### config.mk
export PLATFORM = ihp-sg13g2
export DESIGN_NAME = mux_rr_reg
export DESIGN_NICKNAME = d
export VERILOG_FILES = /design/src/rtl/mux_pkg.sv /design/src/rtl/rr_arbiter.sv /design/src/rtl/mux_rr_reg.sv
export SDC_FILE = /design/constraint.sdc
export NUM_CORES = 1
export LEC_CHECK = 0
export BUFFER_PORTS_ARGS = -buffer_cell sg13g2_buf_2
export CAP_MARGIN = 15
export CORE_AREA = 20 20 92 95
export DETAILED_ROUTE_END_ITERATION = 6
export DIE_AREA = 0 0 112 115
export GPL_ROUTABILITY_DRIVEN = 0
export SYNTH_ARGS = -nofsm -noshare
export SYNTH_HDL_FRONTEND = slang
export SYNTH_HIERARCHICAL = 1
export SYNTH_SLANG_ARGS = --single-unit
### constraint.sdc
create_clock -name clk -period 1.9 [get_ports clk]
set_input_delay 0.095 -clock clk [delete_from_list [all_inputs] [get_ports clk]]
set_output_delay 0.095 -clock clk [all_outputs]
set_load 0.01 [all_outputs]
### src/rtl/mux_pkg.sv
// Shared constants and helpers for the registered N-channel mux.
package mux_pkg;

    localparam logic MODE_FIXED = 1'b0;
    localparam logic MODE_RR    = 1'b1;

    // Channel-id width; a single channel still needs a 1-bit field.
    function automatic int clog2_min1(input int n);
        return (n <= 1) ? 1 : $clog2(n);
    endfunction

endpackage

### src/rtl/rr_arbiter.sv
// Round-robin arbiter: owns the priority pointer, grants the first requester at or after it.
module rr_arbiter
    import mux_pkg::*;
#(
    parameter int N_CH = 4,
    localparam int SEL_W = clog2_min1(N_CH)
) (
    input  logic             clk,
    input  logic             rst_n,
    input  logic [N_CH-1:0]  req,
    input  logic             advance,
    input  logic [SEL_W-1:0] fb_idx,
    output logic [N_CH-1:0]  grant,
    output logic [SEL_W-1:0] grant_idx
);

    logic [SEL_W-1:0] rr_ptr;
    logic             hit;

    // rr_ptr is always < N_CH, so one conditional subtract is enough to wrap.
    function automatic int wrap_idx(input int p, input int k);
        int s;
        s = p + k;
        return (s >= N_CH) ? s - N_CH : s;
    endfunction

    always_comb begin
        grant     = '0;
        grant_idx = '0;
        hit       = 1'b0;
        for (int k = 0; k < N_CH; k++) begin
            if (!hit && req[wrap_idx(int'(rr_ptr), k)]) begin
                hit = 1'b1;
                grant[wrap_idx(int'(rr_ptr), k)] = 1'b1;
                grant_idx = SEL_W'(wrap_idx(int'(rr_ptr), k));
            end
        end
    end

    always_ff @(posedge clk or negedge rst_n) begin
        if (!rst_n)
            rr_ptr <= '0;
        else if (advance)
            rr_ptr <= (int'(fb_idx) >= N_CH - 1) ? '0 : fb_idx + SEL_W'(1);
    end

endmodule

### src/rtl/mux_rr_reg.sv
// N-channel registered mux with valid/ready on every port; fixed-select or round-robin grant.
module mux_rr_reg
    import mux_pkg::*;
#(
    parameter int N_CH  = 4,
    parameter int WIDTH = 8,
    localparam int SEL_W = clog2_min1(N_CH)
) (
    input  logic                  clk,
    input  logic                  rst_n,
    input  logic                  mode,
    input  logic [SEL_W-1:0]      sel,
    input  logic [N_CH-1:0]       in_valid,
    input  logic [N_CH*WIDTH-1:0] in_data,
    output logic [N_CH-1:0]       in_ready,
    output logic                  out_valid,
    output logic [WIDTH-1:0]      out_data,
    output logic [SEL_W-1:0]      out_ch,
    input  logic                  out_ready
);

    logic             can_load;
    logic             grant_ok;
    logic             xfer;
    logic             rr_adv;
    logic [SEL_W-1:0] g;
    logic [SEL_W-1:0] rr_idx;
    logic [N_CH-1:0]  rr_grant;
    logic [WIDTH-1:0] g_data;

    rr_arbiter #(.N_CH(N_CH)) u_arb (
        .clk       (clk),
        .rst_n     (rst_n),
        .req       (in_valid),
        .advance   (rr_adv),
        .fb_idx    (g),
        .grant     (rr_grant),
        .grant_idx (rr_idx)
    );

    always_comb begin
        can_load = !out_valid || out_ready;
        if (mode == MODE_RR) begin
            g        = rr_idx;
            grant_ok = |rr_grant;
        end else begin
            g        = sel;
            grant_ok = int'(sel) < N_CH;
        end
        in_ready = '0;
        g_data   = '0;
        // An out-of-range sel matches no channel, leaving in_ready all low.
        for (int i = 0; i < N_CH; i++) begin
            if (int'(g) == i) begin
                g_data = in_data[i*WIDTH +: WIDTH];
                if (grant_ok && can_load && rst_n)
                    in_ready[i] = 1'b1;
            end
        end
        xfer   = |(in_valid & in_ready);
        rr_adv = xfer && (mode == MODE_RR);
    end

    always_ff @(posedge clk or negedge rst_n) begin
        if (!rst_n) begin
            out_valid <= 1'b0;
            out_data  <= '0;
            out_ch    <= '0;
        end else if (xfer) begin
            out_valid <= 1'b1;
            out_data  <= g_data;
            out_ch    <= g;
        end else if (out_ready) begin
            out_valid <= 1'b0;
        end
    end

endmodule
# Word-level counts from Yosys, hierarchy flattened
# Cells that the tools add are included.
# op_classes
n_bitwise,4
div_mod_pow,0
mux,49
reduce_logical,19
n_mul,0
n_shift,0
eq_ne,3
n_lt_le_gt_ge,13
n_addsub,8
# ops
op,count
greater-or-equal comparator 32 x 1 -> 1 bit (second input constant),4
less-than comparator 32 x 4 -> 1 bit (second input constant),4
2-to-1 mux 32 bit,4
greater-or-equal comparator 32 x 4 -> 1 bit (second input constant),3
subtractor 32 x 4 -> 32 bit (second input constant),3
2-to-1 mux 8 bit,4
2-to-1 mux 1 bit,23
2-to-1 mux 4 bit,4
2-to-1 mux 2 bit,6
OR 4 bit,3
logical AND 1 bit,10
binary-select mux 1 bit (select 2 bit),4
demux 1 bit (select 2 bit),4
OR reduction 4 bit,2
adder 2 x 2 -> 3 bit (second input constant),2
bitwise AND 4 bit,1
equality test 2 bit (second input constant),2
zero test 1 bit,4
subtractor 2 x 3 -> 4 bit (second input constant),1
adder 2 x 1 -> 3 bit (second input constant),1
greater-or-equal comparator 2 x 3 -> 1 bit (second input constant),1
adder 2 x 1 -> 2 bit (second input constant),1
equality test 2 x 1 -> 1 bit (second input constant),1
greater-or-equal comparator 2 bit (second input constant),1
other kinds (3),3
# word_totals
elab_cells,100
reg_bits,13
ramBits,0
latch_bits,0
memories,0
mem_bits_ro,0

# Depth between registers and ports, before layout
# Gate-level depths: netlist (run 1).
# logic_depth
word_depth,24
ltp_mapped,9
depth_no_buf,8

# Hierarchy
# Netlist (run 1), hierarchy kept.
# by_module_without_submodules
mod,cells_each,seq_area_each_um2,n_inst,area_each_um2
mux_rr_reg,55,538.9,1,1353.5
rr_arbiter,38,98.0,1,444.5

# Worst setup path before layout (run 1)
# No wires, ideal clock.
# synth_timing
path_kind,flip-flop to flip-flop
from,reg u_arb.rr_ptr[1]
to,reg out_ch[0]
stages_incl_launch_ff,9
required_ps,1782
slack_ps,606
t_arrival_ps,1176
n_path_buf,2
path_cell_list,dfrbpq_1 -> buf_8 -> a21o_1 -> a221oi_1 -> nor4_1 -> a221oi_1 -> nand2_2 -> buf_8 -> mux2_1
# synth_between
elab_chain_len,23
word_cells_on_any_way,83
classes_between,7 x add/sub; 12 x order compare; 3 x eq/ne; 42 x mux; 4 x bitwise; 15 x reduce/logical
# synth_rtl
element,line_no,rtl
"start, declared",rr_arbiter.sv:17,logic [SEL_W-1:0] rr_ptr;
"start signal, assigned",rr_arbiter.sv:44,rr_ptr <= (int'(fb_idx) >= N_CH - 1) ? '0 : fb_idx + SEL_W'(1);
branches (longest 14 deep; another with subtractor 32 x 4 -> 32 bit),--,
2-to-1 mux 4 bit (*),rr_arbiter.sv:32,"if (!hit && req[wrap_idx(int'(rr_ptr), k)]) begin"
net rr_grant[1],mux_rr_reg.sv:28,logic [N_CH-1:0] rr_grant;
OR reduction 4 bit (*),mux_rr_reg.sv:45,grant_ok = |rr_grant;
2-to-1 mux 1 bit (*),mux_rr_reg.sv:43,if (mode == MODE_RR) begin
logical AND 1 bit (*) (2 in series),mux_rr_reg.sv:56,if (grant_ok && can_load && rst_n)
2-to-1 mux 1 bit (*),mux_rr_reg.sv:56,
2-to-1 mux 1 bit,mux_rr_reg.sv:54,if (int'(g) == i) begin
bitwise AND 4 bit (*),mux_rr_reg.sv:60,xfer = |(in_valid & in_ready);
OR reduction 4 bit (*),mux_rr_reg.sv:60,
"end signal, assigned",mux_rr_reg.sv:72,out_ch <= g;
"end, declared",mux_rr_reg.sv:18,"output logic [SEL_W-1:0] out_ch,"
# Mark *: on every way through the listed nets, which the timed path passes. The select of a mux whose other input is x is not followed.
# A chain may end at the register's enable or synchronous reset.

# Worst setup path after layout (run 1)
# layout_timing
from,reg u_arb.rr_ptr[1]
to,out in_ready[2]
# layout_between
elab_chain_len,21
word_cells_on_any_way,75
classes_between,7 x add/sub; 12 x order compare; 1 x eq/ne; 39 x mux; 3 x bitwise; 13 x reduce/logical
# layout_rtl
element,line_no,rtl
branches (longest 14 deep; another with subtractor 32 x 4 -> 32 bit),--,
2-to-1 mux 4 bit (*),rr_arbiter.sv:32,
net rr_grant[0],mux_rr_reg.sv:28,
OR reduction 4 bit (*),mux_rr_reg.sv:45,
2-to-1 mux 1 bit (*),mux_rr_reg.sv:43,
logical AND 1 bit (*) (2 in series),mux_rr_reg.sv:56,
2-to-1 mux 1 bit (*),mux_rr_reg.sv:56,
2-to-1 mux 1 bit (*),mux_rr_reg.sv:54,
"end, declared",mux_rr_reg.sv:15,"output logic [N_CH-1:0] in_ready,"
# Marked as above.

==> results.cfg, run 1 <==
[global_route]
gr-total-overflow = 0
metal4_demand_to_capacity_share_in_global_routing = 0
initial_antenna_violation_count = 0
first_global_vias = 976
grt_util_metal3 = 0.0823
grtUsagemetal2 = 0.113
largest_net_degree_at_the_start_of_global_routing = 9
grt_first_pass_wirelength_mm = 6.63
globalRoute.busiestLayer = Metal2
track_usage = 0.0478

[setup_path]
critical_path.reg2reg.startpoint = u_arb/rr_ptr[1]$_DFFE_PN0P_
timing.critical_path.to_type = output pin
critical_path_required_time_ns = 1.80
timing.critical_path.depth = 10
max_stage_delay_ns = 0.24
reg2reg_to = out_data[1]$_DFFE_PN0P_
cell_at_the_slowest_stage_of_the_critical_path = sg13g2_dfrbpq_1
cp.arrival_ns = 1.59
setup.worst_path.class = reg -> out
path_buf_inv = 3
timing.critical_path.max_delay_family = buffers and inverters
ff2ff_setup_slack_ns = 0.28
worst_setup_path_start_kind = register
critPathLaunch = u_arb/rr_ptr[1]$_DFFE_PN0P_
worst_setup_path_endpoint = in_ready[2]
timing.critical_path.fanout_max = 8
timing.critical_path.cells = buf_1 > nor2b_1 > a221oi_1 > nor2_1 > nor4_1 > a221oi_1 > buf_1 > nand2_1 > nor2_1 > buf_2
worst_r2r_path_depth = 8

[sta]
layout_worst_path_cycle_share = 0.885
rsz0062_at_grt = false
drv_fanout = 0
final.setup.worst_slack_ns = 0.219
final-max-slew-violation-count = 0
finalHoldViolCount = 0
clock.fmax_mhz = 595
setup_tns_ns = 0
clock-skew-final_ns = 0.00181
setup_viol = 0
worst_case_headroom_to_the_max_slew_limit = 0.909
worst_pin_slew_ns = 0.228
fin_crit_ns = 1.68

[yosys]
synth_cell_type_count = 22
synth_sequential_area_ratio = 0.354
netlist_area_um2 = 1800
post_synth.cell_area_avg_um2 = 19.3
synth_seq_cells = 13
syn-instance-count = 93
yosys_warnings = 4
synth_fp_nets = 135

[die]
die_w_um = 112
rows = 19
num_io_pins = 57
floorplan.tapcells = 0
start_util = 0.350
die_area_um2 = 12900
die_h_um = 115
core_region_um2 = 5140

[finish]
drive_gt1_frac = 0.410
final_cell_area_um2 = 2330
syn2layout_area_growth_pct = 29.6
finalCoreUtilization = 0.454
num-nets-final = 199
num_antenna_cells = 0

[route]
drt.antenna.violating_nets = 0
detailroute.via_count = 933
dr.first_iter.drc_count = 81
drc = 0
wl_per_cell_um = 29.3
drt-total-wl_mm = 4.57
drtPass1Iterations = 4
post_drt_via_cell_ratio = 5.98

[power]
vdd_drop_max_v = 0.00393
power.total_mw = 1.29
leakage_nw = 189
power_density_nw_per_um2 = 554

[clock_tree]
holdBufCountCts = 0
clk_path_buf_depth = 2
cts_root_buffer = sg13g2_buf_4
clk_latency_ns = 0.18
number_of_buffers_created_by_cts = 3
clock_sinks = 13
cts_setup_buffers = 0
worst_setup_hold_path_clk_slew_ns = 0.05
htree_levels = 1
cts_repair_resize_count = 0
tritoncts = done

[placed_design]
minimum_setup_slack_after_placement_ns = 0.289
dp.final_hpwl_mm = 3.94
detailed_place.area_um2 = 2280
placement.io_buffers = 56

[flow_run]
cap_viol_max_count = 0

[run_status]
outcome = finished clean

[worst_hold_path]
timing.hold.worst.class = in -> reg
==> worst min path at each step <==
stage | start | to | slack [ns] | cells past startpoint
finish | out_ready | out_valid$_DFFE_PN0P_ | 0.07 | 2
global placement | out_ready | out_valid$_DFFE_PN0P_ | 0.25 | 2
CTS | out_ready | out_valid$_DFFE_PN0P_ | 0.07 | 2
global route | out_ready | out_valid$_DFFE_PN0P_ | 0.08 | 2
floorplan | out_ready | out_valid$_DFFE_PN0P_ | 0.18 | 1
detailed placement | out_ready | out_valid$_DFFE_PN0P_ | 0.26 | 2
==> area by class of cell <==
type                            count  area [µm²]
Multi-Input combinational cell     67        1030
Inverter                            7        38.1
Fill cell                         309        2810
Timing Repair Buffer               65         579
Clock buffer                        3        43.5
Clock inverter                      1        5.44
Sequential cell                    13         637
==> sequential cells by signal, indices dropped and copies added, names as in the netlist <==
| name | cells |
|---|---|
| out_valid | 1 |
| u_arb/rr_ptr | 2 |
| out_data | 8 |
| out_ch | 2 |
==> worst register-to-register path, stage delays in order, from the launching register on <==
cell and delay [ns]:
sg13g2_dfrbpq_1 0.24, sg13g2_buf_1 0.18, sg13g2_a21oi_1 0.06, sg13g2_a221oi_1 0.10, sg13g2_mux2_2 0.18, sg13g2_buf_2 0.18, sg13g2_buf_2 0.19, sg13g2_mux4_1 0.26
sg13g2_mux2_1 0.13
==> metal layers <==
metal,up-vias,wire (µm)
Metal1,490,-
Metal5,-,0
Metal3,10,2320
Metal4,0,35
Metal2,433,2210
==> synth_stat cells (all sizes together) <==
cell type	instances	area, µm²
a21o	2	25.4
nand3b	1	12.7
buf	6	96.2
nor3	1	9.07
a21oi	5	45.4
dfrbpq	13	637
a221oi	5	72.6
nand2b	5	45.4
nor2	7	50.8
inv	7	38.1
mux4	9	343
nor4	1	10.9
nor2b	6	54.4
and3	2	25.4
xnor2	1	14.5
nand2	3	25.4
o21ai	6	54.4
mux2	13	238
==> per-stage QoR <==
step           instances  hold WS [ns]
2_1_floorplan         93         0.176
3_3_place_gp         152         0.248
3_5_place_dp         152         0.259
4_1_cts              156        0.0738
5_1_grt              156        0.0802
6_report             156        0.0721
==> cells in the final DEF (no fill, tap or decap), drive strengths merged, types with 2 or more instances in the layout <==
cell type,instances
and3,2
mux4,9
nand2,3
nand2b,5
a221oi,5
inv,8
buf,68
mux2,13
a21o,2
nor2,7
o21ai,6
nor2b,6
dfrbpq,13
a21oi,5
==> power by group <==
| part | switching [mW] | internal, mW | total [mW] |
|---|---|---|---|
| registers | 0.0502 | 0.551 | 0.601 |
| clock network | 0.0618 | 0.0599 | 0.122 |
| logic | 0.237 | 0.331 | 0.568 |
==> cell families after synthesis <==
group | after synthesis | synth area share
multiplexers | 22 | 0.323
AND/OR/NAND/NOR | 26 | 0.130
AO/OA/AOI/OAI | 18 | 0.110
flip-flops | 13 | 0.354
XOR/XNOR | 1 | 0.00807
buffers and inverters | 13 | 0.0747
(Power assumes the default switching activity.)
==> run 2: changes to the inputs <==
==> constraint.sdc (replaced) <==
create_clock -name clk -period 1.9 [get_ports clk]
set_input_delay 0.38 -clock clk [delete_from_list [all_inputs] [get_ports clk]]
set_output_delay 0.38 -clock clk [all_outputs]
set_load 0.01 [all_outputs]
==> run 2 against run 1 <==
  * Worst hold slack improved by 0.24 ns
  * Combinational power grew 8.8%
  * Critical path type is now in -> out
  * Largest power group is now combinational cells
  * Critical path depth decreased by 1
  * Core utilization up 1.6 points
==> results.cfg, run 2 (synthesis results as in run 1) <==
[finish]
drive_gt1_frac = 0.407
num-nets-final = 205
largest_reg_flops = 8
largest_register = out_data
mostFrequentLayoutCell = sg13g2_buf_2
reg.largest.list = out_data (8), out_ch (2), u_arb/rr_ptr (2)
layout_common_cells = 56 x sg13g2_buf_2, 12 x sg13g2_mux2_1, 12 x sg13g2_dfrbpq_1, 12 x sg13g2_buf_1, 9 x sg13g2_mux4_1
num_antenna_cells = 0
syn2layout_area_growth_pct = 34.1
finalCoreUtilization = 0.469

[route]
routed-wl-metal4_um = 73
detailroute.via_count = 931
metal3_length_mm = 2.20
drt-total-wl_mm = 4.68
drt.antenna.violating_nets = 0
detail_route.wirelength.metal2_mm = 2.40
wl_per_cell_um = 28.9
post_drt_via_cell_ratio = 5.75
dr.first_iter.drc_count = 63
drc = 0
drtPass1Iterations = 4

[sta]
setup_tns_ns = 0
worst_case_headroom_to_the_max_slew_limit = 0.900
clock-skew-final_ns = 0.00628
setup_viol = 0
finalHoldViolCount = 0
rsz0062_at_grt = false
final-max-slew-violation-count = 0
worst_pin_slew_ns = 0.251
layout_worst_path_cycle_share = 0.931
clock.fmax_mhz = 566
drv_fanout = 0
fin_crit_ns = 1.77

[die]
num_io_pins = 57
rows = 19
die_h_um = 115
die_area_um2 = 12900
die_w_um = 112
start_util = 0.350
floorplan.tapcells = 0
core_region_um2 = 5140

[global_route]
grt_first_pass_wirelength_mm = 6.93
largest_net_degree_at_the_start_of_global_routing = 9
gr-total-overflow = 0
initial_antenna_violation_count = 0
first_global_vias = 998
track_usage = 0.0498

[setup_path]
timing.critical_path.fanout_max = 8
timing.critical_path.to_type = output pin
critical_path_required_time_ns = 1.52
worst_setup_path_start_kind = primary input
setup.worst_path.class = in -> out
cp.arrival_ns = 1.39
worst_r2r_path_depth = 11

[clock_tree]
worst_setup_hold_path_clk_slew_ns = 0.04
htree_levels = 1
clk_latency_ns = 0.17
cts_root_buffer = sg13g2_buf_4
clock_sinks = 13
number_of_buffers_created_by_cts = 3
clk_path_buf_depth = 2
tritoncts = done

[run_status]
outcome = finished clean

[power]
leakage_nw = 186
power_density_nw_per_um2 = 554
vdd_drop_max_v = 0.00168

[placed_design]
dp.final_hpwl_mm = 4.07
placement.io_buffers = 56

[flow_run]
cap_viol_max_count = 0

[worst_hold_path]
timing.hold.worst.class = reg -> reg
worstHoldPathCells = 1
-- run 2: changes by cell type in the layout (fill, tap and decap cells not counted), sizes merged --
cell and change:
buf +6
-- run 2: layer usage --
layer / up-vias / GRT usage / share of wire
Metal5: - / 0 / 0
Metal4: 0 / 0 / 0.016
Metal3: 20 / 0.0775 / 0.47
Metal2: 412 / 0.130 / 0.51
Metal1: 499 / - / -
-- run 2: per-stage QoR --
step / cells / hold slack, ns / setup WS [ns] / area, µm² / total power, mW
after floorplan: 93 / 0.304 / 0.324 / 1800 / 1.01
after global placement: 157 / 0.294 / 0.166 / 2340 / 1.20
after detailed placement: 157 / 0.307 / 0.140 / 2340 / 1.22
after CTS: 161 / 0.321 / 0.117 / 2390 / 1.33
after global routing: 162 / 0.326 / 0.0164 / 2410 / 1.40
final: 162 / 0.317 / 0.132 / 2410 / 1.34
-- run 2: where the power goes --
group          internal, mW  total [mW]  switching, mW
sequential            0.553       0.601         0.0482
clock                0.0598       0.117         0.0566
combinational         0.364       0.618          0.254
total                 0.977        1.34          0.359
-- run 2: path summary, 6_finish.rpt --
| path | startpoint | to | slack (ns) |
|---|---|---|---|
| setup reg to reg | u_arb/rr_ptr[1]$_DFFE_PN0P_ | out_data[6]$_DFFE_PN0P_ | 0.35 |
| setup / recovery | in_valid[0] | in_ready[1] | 0.13 |
| min in group asynchronous | rst_n | out_data[3]$_DFFE_PN0P_ | 0.44 |
| max in group asynchronous | rst_n | u_arb/rr_ptr[0]$_DFFE_PN0P_ | 1.15 |
| hold reg to reg | out_ch[1]$_DFFE_PN0P_ | out_ch[1]$_DFFE_PN0P_ | 0.32 |
| hold / removal | out_ch[1]$_DFFE_PN0P_ | out_ch[1]$_DFFE_PN0P_ | 0.32 |
-- run 2: cell type report --
type | instances | area (µm²)
clock buffer | 3 | 43.5
clock inverter | 1 | 5.44
fill | 304 | 2730
inverter | 7 | 39.9
multi-input combinational | 67 | 1030
sequential | 13 | 639
timing repair buffer | 71 | 657
-- run 2: worst max-delay path: stages --
cell and delay [ns]:
sg13g2_buf_2 0.09, sg13g2_inv_1 0.07, sg13g2_nand2_1 0.06, sg13g2_a221oi_1 0.16, sg13g2_nor4_1 0.08, sg13g2_a221oi_1 0.22
sg13g2_nand2b_1 0.13, sg13g2_nor2b_1 0.08, sg13g2_buf_2 0.11
-- run 2: timing repair --
action | in CTS | in global routing
setup buffers | 0 | 1
endpoints found under the setup margin | 0 | 4
hold buffers | 0 | 0
resized for setup | 0 | 4
==> run 3: changes to the inputs <==
--- a/config.mk
+++ b/config.mk
@@ -7,11 +7,11 @@
 export LEC_CHECK = 0
 export BUFFER_PORTS_ARGS = -buffer_cell sg13g2_buf_2
 export CAP_MARGIN = 15
-export CORE_AREA = 20 20 92 95
+export CORE_AREA = 18 18 94 97
 export DETAILED_ROUTE_END_ITERATION = 6
 export DIE_AREA = 0 0 112 115
 export GPL_ROUTABILITY_DRIVEN = 0
+export GPL_TIMING_DRIVEN = 0
 export SYNTH_ARGS = -nofsm -noshare
 export SYNTH_HDL_FRONTEND = slang
-export SYNTH_HIERARCHICAL = 1
 export SYNTH_SLANG_ARGS = --single-unit
==> run 3 against run 2 <==
  * Clock skew is 0.0059 ns lower
  * Cell count up 24%
  * Worst hold slack got worse by 0.015 ns
  * Synthesized cell count is 39% higher
  * Sequential share of layout area down 3.3 points
  * Clock power is 3% lower
==> results.cfg, run 3 <==
[route]
routed-wl-metal4_um = 79
post_drt_via_cell_ratio = 5.60
detailroute.via_count = 1126
drc = 0
dr.first_iter.drc_count = 63
metal3_length_mm = 1.95
wl_per_cell_um = 25.4
drt-total-wl_mm = 5.10
drtPass1Iterations = 4
drt.antenna.violating_nets = 0
detail_route.wirelength.metal2_mm = 3.06

[placed_design]
dp_cells = 193
placement.io_buffers = 55
minimum_setup_slack_after_placement_ns = -0.519
dp.final_hpwl_mm = 4.40

[power]
power.total_mw = 1.20
leakage_nw = 201
power_density_nw_per_um2 = 438
vdd_drop_max_v = 0.00157

[yosys]
synth_fp_nets = 171
yosys.area.top_type_share = 0.321
synth_sequential_area_ratio = 0.321
netlist_area_um2 = 1980
synth_seq_cells = 13
biggest_area_contributors_in_the_synthesized_netlist = sg13g2_dfrbpq_1 32%, sg13g2_mux2_1 18%, sg13g2_nor2_1 7.3%
ys.flop_type = sg13g2_dfrbpq_1
synth_cell_type_count = 29
post_synth.cell_area_avg_um2 = 15.4
synth_area_leader_cell = sg13g2_dfrbpq_1
yosys_warnings = 1
synth_commonest_cells = 20 x sg13g2_mux2_1, 20 x sg13g2_nor2_1, 13 x sg13g2_dfrbpq_1
syn-instance-count = 129

[finish]
nFillCells = 360
finalNonFillerCells = 201
layout_common_cells = 59 x sg13g2_buf_2, 20 x sg13g2_mux2_1, 17 x sg13g2_nor2_1, 13 x sg13g2_dfrbpq_1
largest_register = out_data
mostFrequentLayoutCell = sg13g2_buf_2
reg.largest.list = out_data (8), out_ch (2), u_arb.rr_ptr (2)
largest_reg_flops = 8
finalCoreUtilization = 0.482
syn2layout_area_growth_pct = 38.3
num-nets-final = 244
drive_gt1_frac = 0.403
num_antenna_cells = 0

[clock_tree]
holdBufCountCts = 0
clk_latency_ns = 0.17
clk_path_buf_depth = 2
clock_sinks = 13
worst_setup_hold_path_clk_slew_ns = 0.04
tritoncts = done
number_of_buffers_created_by_cts = 3
htree_levels = 1
cts_root_buffer = sg13g2_buf_4

[setup_path]
timing.critical_path.to_type = output pin
critical_path_required_time_ns = 1.52
worst_setup_path_start_kind = primary input
cp.arrival_ns = 1.44
timing.critical_path.fanout_max = 8
worst_r2r_path_depth = 10
setup.worst_path.class = in -> out

[global_route]
largest_net_degree_at_the_start_of_global_routing = 9
track_usage = 0.0543
first_global_vias = 1226
gr-total-overflow = 0
grt_first_pass_wirelength_mm = 7.88
initial_antenna_violation_count = 0

[die]
floorplan.tapcells = 0
rows = 20
start_util = 0.348
num_io_pins = 57
die_area_um2 = 12900
core_region_um2 = 5700
die_w_um = 112
die_h_um = 115

[sta]
clock.fmax_mhz = 550
layout_worst_path_cycle_share = 0.957
fin_crit_ns = 1.82
clock-skew-final_ns = 0.000379
final.setup.worst_slack_ns = 0.0815
fin_hold_ws_ns = 0.302
worst_pin_slew_ns = 0.224
finalHoldViolCount = 0
worst_case_headroom_to_the_max_slew_limit = 0.910
final-max-slew-violation-count = 0
setup_viol = 0
drv_fanout = 0
rsz0062_at_grt = false

[worst_hold_path]
worstHoldPathCells = 2
timing.hold.worst.class = reg -> reg

[flow_run]
cap_viol_max_count = 0

[run_status]
outcome = finished clean
-- run 3: critical path, cell delays in order --
cell,delay (ns)
sg13g2_buf_8,0.06
sg13g2_buf_8,0.08
sg13g2_nand2b_1,0.09
sg13g2_a21o_2,0.14
sg13g2_o21ai_1,0.14
sg13g2_buf_8,0.12
sg13g2_buf_16,0.08
sg13g2_buf_16,0.07
sg13g2_buf_16,0.07
sg13g2_nand2_2,0.07
sg13g2_nor2_2,0.07
sg13g2_buf_2,0.08
-- run 3: kinds of logic after synthesis --
kind of cell	Yosys count	share of synthesized area
XOR/XNOR	1	0.00732
AND/OR/NAND/NOR	50	0.215
multiplexers	20	0.183
AO/OA/AOI/OAI	28	0.166
buffers and inverters	17	0.107
flip-flops	13	0.321
-- run 3: area by class of cell --
cell class | count | area (µm²) | share of cell area
flip-flops and latches | 13 | 637 | 0.232
plain buffers | 9 | 169 | 0.0615
inverters | 8 | 43.5 | 0.0159
clock buffers | 3 | 43.5 | 0.0159
repair buffers | 68 | 691 | 0.252
multi-input cells | 99 | 1150 | 0.421
clock inverters | 1 | 5.44 | 0.00198
-- run 3: where the power goes --
part	switching (mW)	internal, mW
registers	0.0422	0.529
clock network	0.0533	0.0597
logic	0.222	0.295
-- run 3: through the flow --
| step | cell area [µm²] | setup TNS (ns) |
|---|---|---|
| 2_1_floorplan | 1980 | 0 |
| 3_3_place_gp | 2480 | 0 |
| 3_5_place_dp | 2550 | -2.60 |
| 4_1_cts | 2650 | 0 |
| 5_1_grt | 2740 | 0 |
| 6_report | 2740 | 0 |
-- run 3: layer usage --
metal,part of all wire,track usage,vias to the layer above
Metal1,-,-,611
Metal2,0.60,0.155,503
Metal3,0.38,0.0736,12
Metal4,0.016,0.00117,0
Metal5,0,0,-
-- run 3: timing repair --
| action | in CTS | in global routing |
|---|---|---|
| gates resized for setup | 9 | 10 |
| cloned | 0 | 0 |
| endpoints found under the setup margin | 6 | 3 |
| pin swaps | 1 | 3 |
| setup buffers | 2 | 2 |
-- run 3: final timing paths --
| kind | start | end | slack [ns] |
|---|---|---|---|
| max | in_valid[3] | in_ready[1] | 0.08 |
| min | out_ch[0]$_DFFE_PN0P_ | out_ch[0]$_DFFE_PN0P_ | 0.30 |
| max reg2reg | u_arb.rr_ptr[1]$_DFFE_PN0P_ | out_data[6]$_DFFE_PN0P_ | 0.32 |
| min reg2reg | out_ch[0]$_DFFE_PN0P_ | out_ch[0]$_DFFE_PN0P_ | 0.30 |
| max in group asynchronous | rst_n | out_data[2]$_DFFE_PN0P_ | 1.26 |
| min in group asynchronous | rst_n | out_data[0]$_DFFE_PN0P_ | 0.57 |
